## config.mk

```make
export PLATFORM = ihp-sg13g2
export DESIGN_NAME = fifo_rd_serializer
export DESIGN_NICKNAME = d
export VERILOG_FILES = /design/src/rtl/fifo_pkg.sv /design/src/rtl/fifo_rd_serializer.sv
export SDC_FILE = /design/constraint.sdc
export NUM_CORES = 1
export LEC_CHECK = 0
export BUFFER_PORTS_ARGS = -buffer_cell sg13g2_buf_2
export CORE_UTILIZATION = 35
export CTS_CLUSTER_SIZE = 6
export DETAILED_ROUTE_END_ITERATION = 12
export PLACE_DENSITY_LB_ADDON = 0.25
export SLEW_MARGIN = 20
export SYNTH_ARGS = -nofsm -noshare
export SYNTH_HDL_FRONTEND = slang
export SYNTH_SLANG_ARGS = --single-unit
```

## constraint.sdc

```tcl
create_clock -name clk -period 1.6 [get_ports clk]
set_input_delay 0.32 -clock clk [delete_from_list [all_inputs] [get_ports clk]]
set_output_delay 0.32 -clock clk [all_outputs]
set_load 0.01 [all_outputs]
```

## src/rtl/fifo_pkg.sv

```systemverilog
// Shared definitions for the 32-bit synchronous FIFO and its read-side clients.
//
// Contents:
//   FIFO_DATA_WIDTH - FIFO word width
//   FIFO_CNT_WIDTH  - width of the FIFO's internal fill counter
//   rd_fsm_t        - read-client state encoding {IDLE, WAIT, SEND}
//   beats()         - number of output beats per FIFO word
package fifo_pkg;

  localparam int unsigned FIFO_DATA_WIDTH = 32;
  localparam int unsigned FIFO_CNT_WIDTH  = 4;

  typedef enum logic [1:0] {
    IDLE,
    WAIT,
    SEND
  } rd_fsm_t;

  // Beats needed to move one word; data_width must be a multiple of out_width.
  function automatic int unsigned beats(input int unsigned data_width,
                                        input int unsigned out_width);
    return data_width / out_width;
  endfunction

endpackage

```

## src/rtl/fifo_rd_serializer.sv

```systemverilog
// Read-side client of the synchronous FIFO. Pops one word at a time (1-cycle read
// latency) and streams it out as OUT_WIDTH-bit beats, least-significant beat first,
// over a valid/ready handshake.
//
// Ports:
//   clk           - system clock, rising edge
//   rst           - asynchronous, active-high reset
//   fifo_empty    - FIFO empty flag
//   fifo_data_out - FIFO read data, valid the cycle after a pop
//   fifo_rd_en    - FIFO pop request
//   out_data      - current beat
//   out_valid     - beat valid
//   out_ready     - downstream accepts beat
//   busy          - a word is in flight
//   words_read    - count of fully transmitted words (wraps)
//
// Build option:
//   FIFO_RD_PREFETCH_EN - when defined, the next word is popped on the last-beat
//                         handshake so the serializer skips IDLE between words.
module fifo_rd_serializer
  import fifo_pkg::*;
#(
  parameter int unsigned DATA_WIDTH = FIFO_DATA_WIDTH,
  parameter int unsigned OUT_WIDTH  = 8,
  parameter int unsigned CNT_WIDTH  = 16
) (
  input  logic                  clk,
  input  logic                  rst,
  input  logic                  fifo_empty,
  input  logic [DATA_WIDTH-1:0] fifo_data_out,
  output logic                  fifo_rd_en,
  output logic [OUT_WIDTH-1:0]  out_data,
  output logic                  out_valid,
  input  logic                  out_ready,
  output logic                  busy,
  output logic [CNT_WIDTH-1:0]  words_read
);

  localparam int unsigned BEATS     = beats(DATA_WIDTH, OUT_WIDTH);
  // Keep the counter at least one bit wide so a single-beat build still elaborates.
  localparam int unsigned BCW       = (BEATS > 1) ? $clog2(BEATS) : 1;
  localparam logic [BCW-1:0] LAST_BEAT = BCW'(BEATS - 1);

  rd_fsm_t               state_q, state_d;
  logic [DATA_WIDTH-1:0] shreg_q, shreg_d;
  logic [BCW-1:0]        beat_cnt_q, beat_cnt_d;
  logic [CNT_WIDTH-1:0]  words_read_q, words_read_d;

  always_comb begin
    state_d      = state_q;
    shreg_d      = shreg_q;
    beat_cnt_d   = beat_cnt_q;
    words_read_d = words_read_q;
    fifo_rd_en   = 1'b0;
    out_valid    = 1'b0;
    out_data     = '0;

    unique case (state_q)
      IDLE: begin
        fifo_rd_en = !fifo_empty;
        if (!fifo_empty) begin
          state_d = WAIT;
        end
      end

      // Popped word appears on fifo_data_out this cycle.
      WAIT: begin
        shreg_d    = fifo_data_out;
        beat_cnt_d = '0;
        state_d    = SEND;
      end

      SEND: begin
        out_valid = 1'b1;
        out_data  = shreg_q[OUT_WIDTH-1:0];
        if (out_ready) begin
          if (beat_cnt_q == LAST_BEAT) begin
            words_read_d = words_read_q + 1'b1;
`ifdef FIFO_RD_PREFETCH_EN
            fifo_rd_en = !fifo_empty;
            state_d    = fifo_empty ? IDLE : WAIT;
`else
            state_d    = IDLE;
`endif
          end else begin
            shreg_d    = shreg_q >> OUT_WIDTH;
            beat_cnt_d = beat_cnt_q + 1'b1;
          end
        end
      end

      default: state_d = IDLE;
    endcase
  end

  always_ff @(posedge clk or posedge rst) begin
    if (rst) begin
      state_q      <= IDLE;
      shreg_q      <= '0;
      beat_cnt_q   <= '0;
      words_read_q <= '0;
    end else begin
      state_q      <= state_d;
      shreg_q      <= shreg_d;
      beat_cnt_q   <= beat_cnt_d;
      words_read_q <= words_read_d;
    end
  end

  assign busy       = (state_q != IDLE);
  assign words_read = words_read_q;

endmodule

```

==> results.sh, run 1 <==
export IMPL_status="finished, final reports clean"
export IMPL_highest_layer="Metal4"
export IMPL_place_gp_congestion=0.4895
export IMPL_overflow=0
export IMPL_yosysWarningCount=1
export IMPL_synth_flop_cell="dfrbpq_1"
export IMPL_worstPathCellList="nand2b_1, inv_1, buf_2, and2_1, buf_2"
export IMPL_die_area_sq_um=21330
export IMPL_syn_to_final_growth_pct=19.55
export IMPL_drc=0
export IMPL_total_power_mw=4.224
export IMPL_pwr_share_seq_pct=61.3
export IMPL_slew_headroom_pct=84.05
export IMPL_min_from="fifo_empty"
export IMPL_hold_viol=0
export IMPL_p_switching_uw=949.3
export IMPL_hold_path_class="in2reg"
export IMPL_tritoncts="built"
export IMPL_synth_top_area_share_pct=59.02
export IMPL_core_area_sq_um=12100
export IMPL_worst_path_largest_cell_delay_ns=0.26
export IMPL_drt_total_wl_mm=7.398
export IMPL_cp_start_kind="flip-flop"
export IMPL_root_buffer="buf_4"
export IMPL_rows=29
export IMPL_reg2reg_slack_ns=0.32
export IMPL_num_vias=1664
export IMPL_avgSynthCellArea_sq_um=20.27
export IMPL_cts_setup_buffers=0
export IMPL_p_leak_nw=456.3
export IMPL_criticalPathCategory="reg2out"
export IMPL_max_cap_violations=0
export IMPL_fmax_mhz=713.3
export IMPL_ant_nets=0
export IMPL_syn_nets=249
export IMPL_worst_pin_slew_ns=0.3998
export IMPL_io_buffers=62
export IMPL_nNetsFinal=337
export IMPL_cts_resized=0
export IMPL_swShare_pct=22.47
export IMPL_die_h_um=146.1
export IMPL_diodes=0
export IMPL_path_clk_slew_ns=0.05
export IMPL_synth_top_cell_by_area="dfrbpq_1"
export IMPL_netlist_area_sq_um=4316
export IMPL_synth_cell_types=23
export IMPL_cpMaxStageDelayCell="dfrbpq_1"
export IMPL_pwr_share_clk_pct=11.8
export IMPL_drtIter0Drc=52
export IMPL_die_x_um=146.1
export IMPL_syn_inst=213
export IMPL_drt_metal2_wl_mm=4.207
export IMPL_slew_viol_final=0
export IMPL_wl_per_cell_um=24.42
export IMPL_clock_skew_ns=0.004702
export IMPL_worstPathRequired_ns=1.28
export IMPL_p_comb_share_pct=26.9
export IMPL_antenna_found_initial=0
export IMPL_vias_per_cell=5.492
export IMPL_startpoint="state_q[1]$_DFFE_PP0P_"
export IMPL_route_metal4_wl_um=50
export IMPL_ys_ff_latch=52
export IMPL_worstPathArrival_ns=1.08
export IMPL_p_int_mw=3.275
export IMPL_clk_latency_ns=0.23
export IMPL_regToRegStartpoint="state_q[1]$_DFFE_PP0P_"
export IMPL_wl_metal3_mm=3.140
export IMPL_path_max_fanout=8
export IMPL_grt_pass1_vias=1781
export IMPL_grt_use_total_pct=5.041
export IMPL_power_density_nw_per_um2=818.7
export IMPL_yosysSeqAreaShare_pct=59.02
export IMPL_cts_hold_buf=0
export IMPL_synth_area_top_cells="dfrbpq_1 59%, mux2_1 13%, xnor2_1 4.0%"
export IMPL_drive_gt1_share_pct=27.06
export IMPL_rsz0062_at_grt="false"
export IMPL_cts_sinks=52
export IMPL_period_share_pct=87.62
export IMPL_grt_pass1_wl_mm=11.70
export IMPL_crit_path_end_kind="output port"
export IMPL_cpMostUsedCell="buf_2"
export IMPL_max_clock_path_buffers=2
export IMPL_synth_most_common_cell="dfrbpq_1"
export IMPL_cts_buffers=9
export IMPL_tap_cells=0
export IMPL_synth_top_cells_by_count="52 x dfrbpq_1, 32 x mux2_1, 19 x nor2_1"
export IMPL_drtPass1Iterations=4
export IMPL_fanout_violations=0
export IMPL_min_period_ns=1.402
export IMPL_max_vdd_ir_drop_mv=4.992
export IMPL_ioPinCount=63
export IMPL_finalSetupViolations=0
export IMPL_hpwlAfterDp_mm=5.735
export IMPL_start_util_pct=35.67
export IMPL_setup_tns_ns=0
export IMPL_grt_max_degree=9
export IMPL_htreeDepth=3
==> power by group through the flow <==
stage	combinational, mW	sequential (mW)	clock, mW
floorplan	0.832	2.58	0
global placement	1.13	2.62	0
detailed placement	1.15	2.62	0
CTS	1.16	2.60	0.517
global route	1.28	2.63	0.566
finish	1.14	2.59	0.497
==> path summary, 6_finish.rpt <==
path | cells after the start | to
max | 5 | out_data[6]
min | 2 | state_q[0]$_DFFE_PP0P_
max reg2reg | 4 | shreg_q[14]$_DFFE_PP0P_
min reg2reg | 1 | words_read[15]$_DFFE_PP0P_
max in group asynchronous | 4 | shreg_q[16]$_DFFE_PP0P_
min in group asynchronous | 2 | words_read[11]$_DFFE_PP0P_
==> cell families (layout without fill, tap and decap cells) <==
kind of cell,after synthesis,in the layout,synth area share [%]
flops,52,52,59.02
xor+xnor,16,16,5.380
buf+inv,20,110,2.984
compound gates,28,28,5.969
mux,32,32,13.45
simple gates,65,65,13.20
==> layout by cell type, fill, tap and decap left out, types with 3 or more instances in the layout <==
master	synthesis	layout
xor2_1	4	4
a21oi_1	16	16
inv_1	11	15
buf_2	2	71
buf_4	0	10
and2_1	9	9
o21ai_1	11	11
nor2_1	19	19
xnor2_1	12	12
nand2_1	13	13
nand3_1	6	6
buf_1	7	14
dfrbpq_1	52	52
nand2b_1	3	3
nand4_1	6	6
mux2_1	32	32
==> layer usage <==
layer	GRT usage (%)	up-vias
Metal1	-	941
Metal2	13.13	714
Metal3	7.700	9
Metal4	0	0
Metal5	0	-
==> cell type report <==
cell class | instances | area (sq um)
multi-input cells | 141 | 1640
fillers | 752 | 6942
clock inverters | 4 | 21.77
inverters | 11 | 59.88
clock buffers | 9 | 130.6
repair buffers | 86 | 760.2
flip-flops and latches | 52 | 2547
==> worst max-delay path: cells and delay by family, from the launching register on <==
kind / cells / cell delay, ns
flip-flops: 1 / 0.26
buffers and inverters: 3 / 0.35
AND/OR/NAND/NOR: 2 / 0.23
==> sequential cells by signal (all words and copies together) (netlist names) <==
name and flops:
beat_cnt_q 2, words_read 16, state_q 2, shreg_q 32
==> through the flow <==
stage | worst slack [ns] | hold slack (ns) | util (%) | std cells | instance area (sq um)
after floorplan | 0.1620 | 0.2793 | - | 213 | 4316
after global placement | 0.2481 | 0.2721 | 41.38 | 290 | 5008
after detailed placement | 0.1989 | 0.2755 | 41.38 | 290 | 5008
after CTS | 0.1565 | 0.1915 | 42.64 | 303 | 5160
after global routing | 0.04394 | 0.1827 | 42.64 | 303 | 5160
final | 0.1980 | 0.2038 | 42.64 | 303 | 5160
Power figures use the tool's default switching activity.
==> run 2, diff against run 1 <==
Clock period 1.6 ns to 1.5 ns, I/O delays scaled along.
==> results.sh, run 2 (synthesis results as in run 1) <==
export IMPL_status="finished, final reports clean"
export IMPL_worstPathArrival_ns=1.05
export IMPL_pre_cts_ws_ns=0.1937
export IMPL_swShare_pct=22.38
export IMPL_post_place_cells=289
export IMPL_nNetsFinal=336
export IMPL_grt_max_degree=9
export IMPL_worstPathRequired_ns=1.20
export IMPL_fin_area_sq_um=5167
export IMPL_criticalPathCategory="reg2out"
export IMPL_cp_start_kind="flip-flop"
export IMPL_final_util_pct=42.70
export IMPL_p_leak_nw=457.4
export IMPL_max_clock_path_buffers=2
export IMPL_clk_latency_ns=0.24
export IMPL_pwr_share_clk_pct=11.7
export IMPL_largest_register="shreg_q"
export IMPL_syn_to_final_growth_pct=19.71
export IMPL_clock_skew_ns=0.004252
export IMPL_crit_buf_inv=3
export IMPL_diodes=0
export IMPL_die_x_um=146.1
export IMPL_fanout_violations=0
export IMPL_drc=0
export IMPL_p_comb_share_pct=27.1
export IMPL_antenna_found_initial=0
export IMPL_cts_setup_buffers=0
export IMPL_hold_path_class="in2reg"
export IMPL_grt_use_total_pct=5.181
export IMPL_grt_pass1_wl_mm=11.99
export IMPL_htreeDepth=3
export IMPL_slew_viol_final=0
export IMPL_setup_tns_ns=0
export IMPL_max_cap_violations=0
export IMPL_hpwlAfterDp_mm=5.923
export IMPL_post_dp_cell_area_sq_um=5010
export IMPL_num_vias=1678
export IMPL_slew_headroom_pct=86.02
export IMPL_worst_pin_slew_ns=0.3505
export IMPL_cts_sinks=52
export IMPL_largest_reg_flops=32
export IMPL_worst_path_largest_cell_delay_ns=0.23
export IMPL_rows=29
export IMPL_max_vdd_ir_drop_mv=7.763
export IMPL_tap_cells=0
export IMPL_ioPinCount=63
export IMPL_overflow=0
export IMPL_wl_per_cell_um=25.66
export IMPL_grt_pass1_vias=1843
export IMPL_fin_ws_ns=0.1486
export IMPL_layout_common_cells="67 x buf_2, 52 x dfrbpq_1, 32 x mux2_1, 19 x nor2_1"
export IMPL_cts_hold_buf=0
export IMPL_p_switching_mw=1.011
export IMPL_hold_viol=0
export IMPL_fmax_mhz=740.0
export IMPL_final_common_cell="buf_2"
export IMPL_min_period_ns=1.351
export IMPL_crit_path_end_kind="output port"
export IMPL_drt_total_wl_mm=7.748
export IMPL_io_buffers=62
export IMPL_worstPathCellList="nand2b_2, inv_1, buf_4, and2_1, buf_2"
export IMPL_path_clk_slew_ns=0.05
export IMPL_total_power_mw=4.518
export IMPL_cts_resized=0
export IMPL_start_util_pct=35.67
export IMPL_power_density_nw_per_um2=874.3
export IMPL_drive_gt1_share_pct=26.49
export IMPL_cpMaxStageDelayCell="dfrbpq_1"
export IMPL_place_gp_congestion=0.4861
export IMPL_vias_per_cell=5.556
export IMPL_core_area_sq_um=12100
export IMPL_root_buffer="buf_4"
export IMPL_instances_no_fill=302
export IMPL_p_int_mw=3.507
export IMPL_drtPass1Iterations=4
export IMPL_drtIter0Drc=62
export IMPL_hold_worst_slack_ns=0.1803
export IMPL_tritoncts="built"
export IMPL_cts_buffers=9
export IMPL_path_max_fanout=8
export IMPL_ant_nets=0
export IMPL_die_h_um=146.1
export IMPL_period_share_pct=90.09
export IMPL_die_area_sq_um=21330
export IMPL_rsz0062_at_grt="false"
export IMPL_critPathTopFamily="buffers and inverters"
export IMPL_finalSetupViolations=0
export IMPL_pwr_share_seq_pct=61.1
[run 2: power groups by stage]
stage | Combinational, mW | Sequential (mW) | Clock, mW
5_1_grt | 1.37 | 2.81 | 0.606
3_5_place_dp | 1.24 | 2.80 | 0
4_1_cts | 1.25 | 2.77 | 0.554
6_report | 1.23 | 2.76 | 0.529
3_3_place_gp | 1.23 | 2.79 | 0
2_1_floorplan | 0.887 | 2.75 | 0
[run 2: final timing paths]
check | startpoint | to | slack [ns] | depth (start not counted)
worst max-delay path | state_q[0]$_DFFE_PP0P_ | out_data[2] | 0.15 | 5
worst min-delay path | fifo_empty | state_q[0]$_DFFE_PP0P_ | 0.18 | 2
worst max register to register | words_read[1]$_DFFE_PP0P_ | words_read[12]$_DFFE_PP0P_ | 0.23 | 4
worst min register to register | words_read[15]$_DFFE_PP0P_ | words_read[15]$_DFFE_PP0P_ | 0.29 | 1
max in group asynchronous | rst | shreg_q[15]$_DFFE_PP0P_ | 0.73 | 4
min in group asynchronous | rst | beat_cnt_q[0]$_DFFE_PP0P_ | 0.41 | 2
[run 2: area by class of cell]
| cell class | instances | area, sq um |
|---|---|---|
| Clock buffer | 9 | 130.6 |
| Clock inverter | 4 | 21.77 |
| Fill cell | 753 | 6935 |
| Inverter | 11 | 59.88 |
| Multi-Input combinational cell | 141 | 1646 |
| Sequential cell | 52 | 2547 |
| Timing Repair Buffer | 85 | 762.0 |
[run 2: metal layers]
metal | share of wire, % | global-route usage [%] | wire length [um]
Metal2 | 58 | 14.02 | 4458
Metal3 | 41 | 7.438 | 3203
Metal4 | 1.1 | 0.1083 | 87
Metal5 | 0 | 0 | 0
[run 2: worst reg2reg max path, delay by kind of cell, from the launching register on]
| family | cells | stage delay [ns] |
|---|---|---|
| and+or+nand+nor | 3 | 0.81 |
| DFF | 1 | 0.24 |
| xor gates and xnor gates | 1 | 0.12 |
==> run 3, diff against run 2 <==
Settings changed: CORE_ASPECT_RATIO set to 0.7.
==> results.sh, run 3 (synthesis results as in run 1) <==
export IMPL_status="finished, final reports clean"
export IMPL_fill_cells=722
export IMPL_criticalPathCategory="reg2out"
export IMPL_rsz0062_at_grt="false"
export IMPL_hpwlAfterDp_mm=6.125
export IMPL_antenna_found_initial=0
export IMPL_die_x_um=167.7
export IMPL_cts_sinks=52
export IMPL_grt_pass1_vias=1862
export IMPL_cts_buffers=9
export IMPL_die_h_um=127.9
export IMPL_slew_viol_final=0
export IMPL_drc=0
export IMPL_largest_reg_flops=32
export IMPL_max_cap_violations=0
export IMPL_rows=24
export IMPL_grt_max_degree=9
export IMPL_ant_nets=0
export IMPL_start_util_pct=36.05
export IMPL_path_clk_slew_ns=0.05
export IMPL_fanout_violations=0
export IMPL_drtIter0Drc=90
export IMPL_drt_total_wl_mm=7.767
export IMPL_worstPathArrival_ns=1.04
export IMPL_grt_use_total_pct=5.263
export IMPL_drtPass1Iterations=4
export IMPL_diodes=0
export IMPL_nNetsFinal=337
export IMPL_ioPinCount=63
export IMPL_syn_to_final_growth_pct=19.80
export IMPL_final_common_cell="buf_2"
export IMPL_p_leak_nw=454.2
export IMPL_core_area_sq_um=11980
export IMPL_tap_cells=0
export IMPL_max_clock_path_buffers=2
export IMPL_instances_no_fill=303
export IMPL_die_area_sq_um=21460
export IMPL_vias_per_cell=5.627
export IMPL_cts_setup_buffers=0
export IMPL_period_share_pct=89.47
export IMPL_slew_headroom_pct=86.85
export IMPL_hold_path_class="in2reg"
export IMPL_clk_latency_ns=0.24
export IMPL_hold_viol=0
export IMPL_largest_register="shreg_q"
export IMPL_htreeDepth=3
export IMPL_setup_tns_ns=0
export IMPL_layout_common_cells="68 x buf_2, 52 x dfrbpq_1, 32 x mux2_1, 19 x nor2_1, 17 x buf_1"
export IMPL_root_buffer="buf_4"
export IMPL_num_vias=1705
export IMPL_io_buffers=62
export IMPL_grt_pass1_wl_mm=12.25
export IMPL_worstPathRequired_ns=1.20
export IMPL_worst_pin_slew_ns=0.3298
export IMPL_crit_path_end_kind="output port"
export IMPL_post_place_cells=290
export IMPL_place_gp_congestion=0.4988
export IMPL_cts_hold_buf=0
export IMPL_wl_per_cell_um=25.63
export IMPL_clock_skew_ns=0.004214
export IMPL_cp_start_kind="flip-flop"
export IMPL_finalSetupViolations=0
export IMPL_max_vdd_ir_drop_mv=9.995
export IMPL_tritoncts="built"
export IMPL_power_density_nw_per_um2=871.3
export IMPL_path_max_fanout=7
export IMPL_cts_resized=0
export IMPL_drive_gt1_share_pct=26.73
export IMPL_overflow=0
export IMPL_fmax_mhz=745.1
export IMPL_min_period_ns=1.342
## run 3: cell count changes in the layout (fill, tap and decap cells not counted)
cell / before / now
inv_2: 0 / 1
inv_1: 15 / 14
buf_1: 16 / 17
buf_2: 67 / 68
buf_4: 10 / 9
## run 3: per-layer routing
layer | track usage (%) | vias to the layer above | wire length, um
Metal2 | 12.86 | 761 | 3990
Metal1 | - | 942 | -
Metal4 | 0 | 0 | 1
Metal5 | 0 | - | 0
Metal3 | 8.736 | 2 | 3775
## run 3: worst max-delay path, stage by stage (launching register included)
cell	delay (ns)
dfrbpq_1	0.23
nand2b_2	0.16
inv_2	0.09
buf_1	0.13
and2_1	0.11
buf_2	0.08
## run 3: path summary, 6_finish.rpt
check                                           start                         end  slack (ns)  depth (start not counted)
max                            state_q[0]$_DFFE_PP0P_                 out_data[6]        0.16                          5
min                                        fifo_empty      state_q[0]$_DFFE_PP0P_        0.18                          2
max reg2reg                    state_q[0]$_DFFE_PP0P_     shreg_q[17]$_DFFE_PP0P_        0.20                          7
min reg2reg                words_read[15]$_DFFE_PP0P_  words_read[15]$_DFFE_PP0P_        0.29                          1
max in group asynchronous                         rst     shreg_q[24]$_DFFE_PP0P_        0.72                          4
min in group asynchronous                         rst      shreg_q[2]$_DFFE_PP0P_        0.40                          2
## run 3: layout make-up
cell class	instances	area, sq um	share of cell area, %
Sequential cell	52	2547	49.26
Multi-Input combinational cell	141	1646	31.82
Timing Repair Buffer	86	763.9	14.77
Clock buffer	9	130.6	2.526
Inverter	11	61.69	1.193
Clock inverter	4	21.77	0.4211
## run 3: where the power goes
| part | switching [mW] | internal, mW |
|---|---|---|
| Sequential | 0.175 | 2.59 |
| Clock | 0.305 | 0.229 |
| Combinational | 0.546 | 0.663 |
## run 3: per-stage QoR
stage	area (sq um)	worst slack [ns]	power [mW]	hold WS, ns	utilization, %
2_1_floorplan	4316	0.08197	3.634	0.2793	-
3_3_place_gp	5011	0.1559	3.991	0.2758	41.85
6_report	5171	0.1579	4.505	0.1784	43.18
3_5_place_dp	5011	0.1652	4.011	0.2765	41.85
5_1_grt	5171	0.001107	4.775	0.1534	43.18
4_1_cts	5164	0.01993	4.549	0.1618	43.12
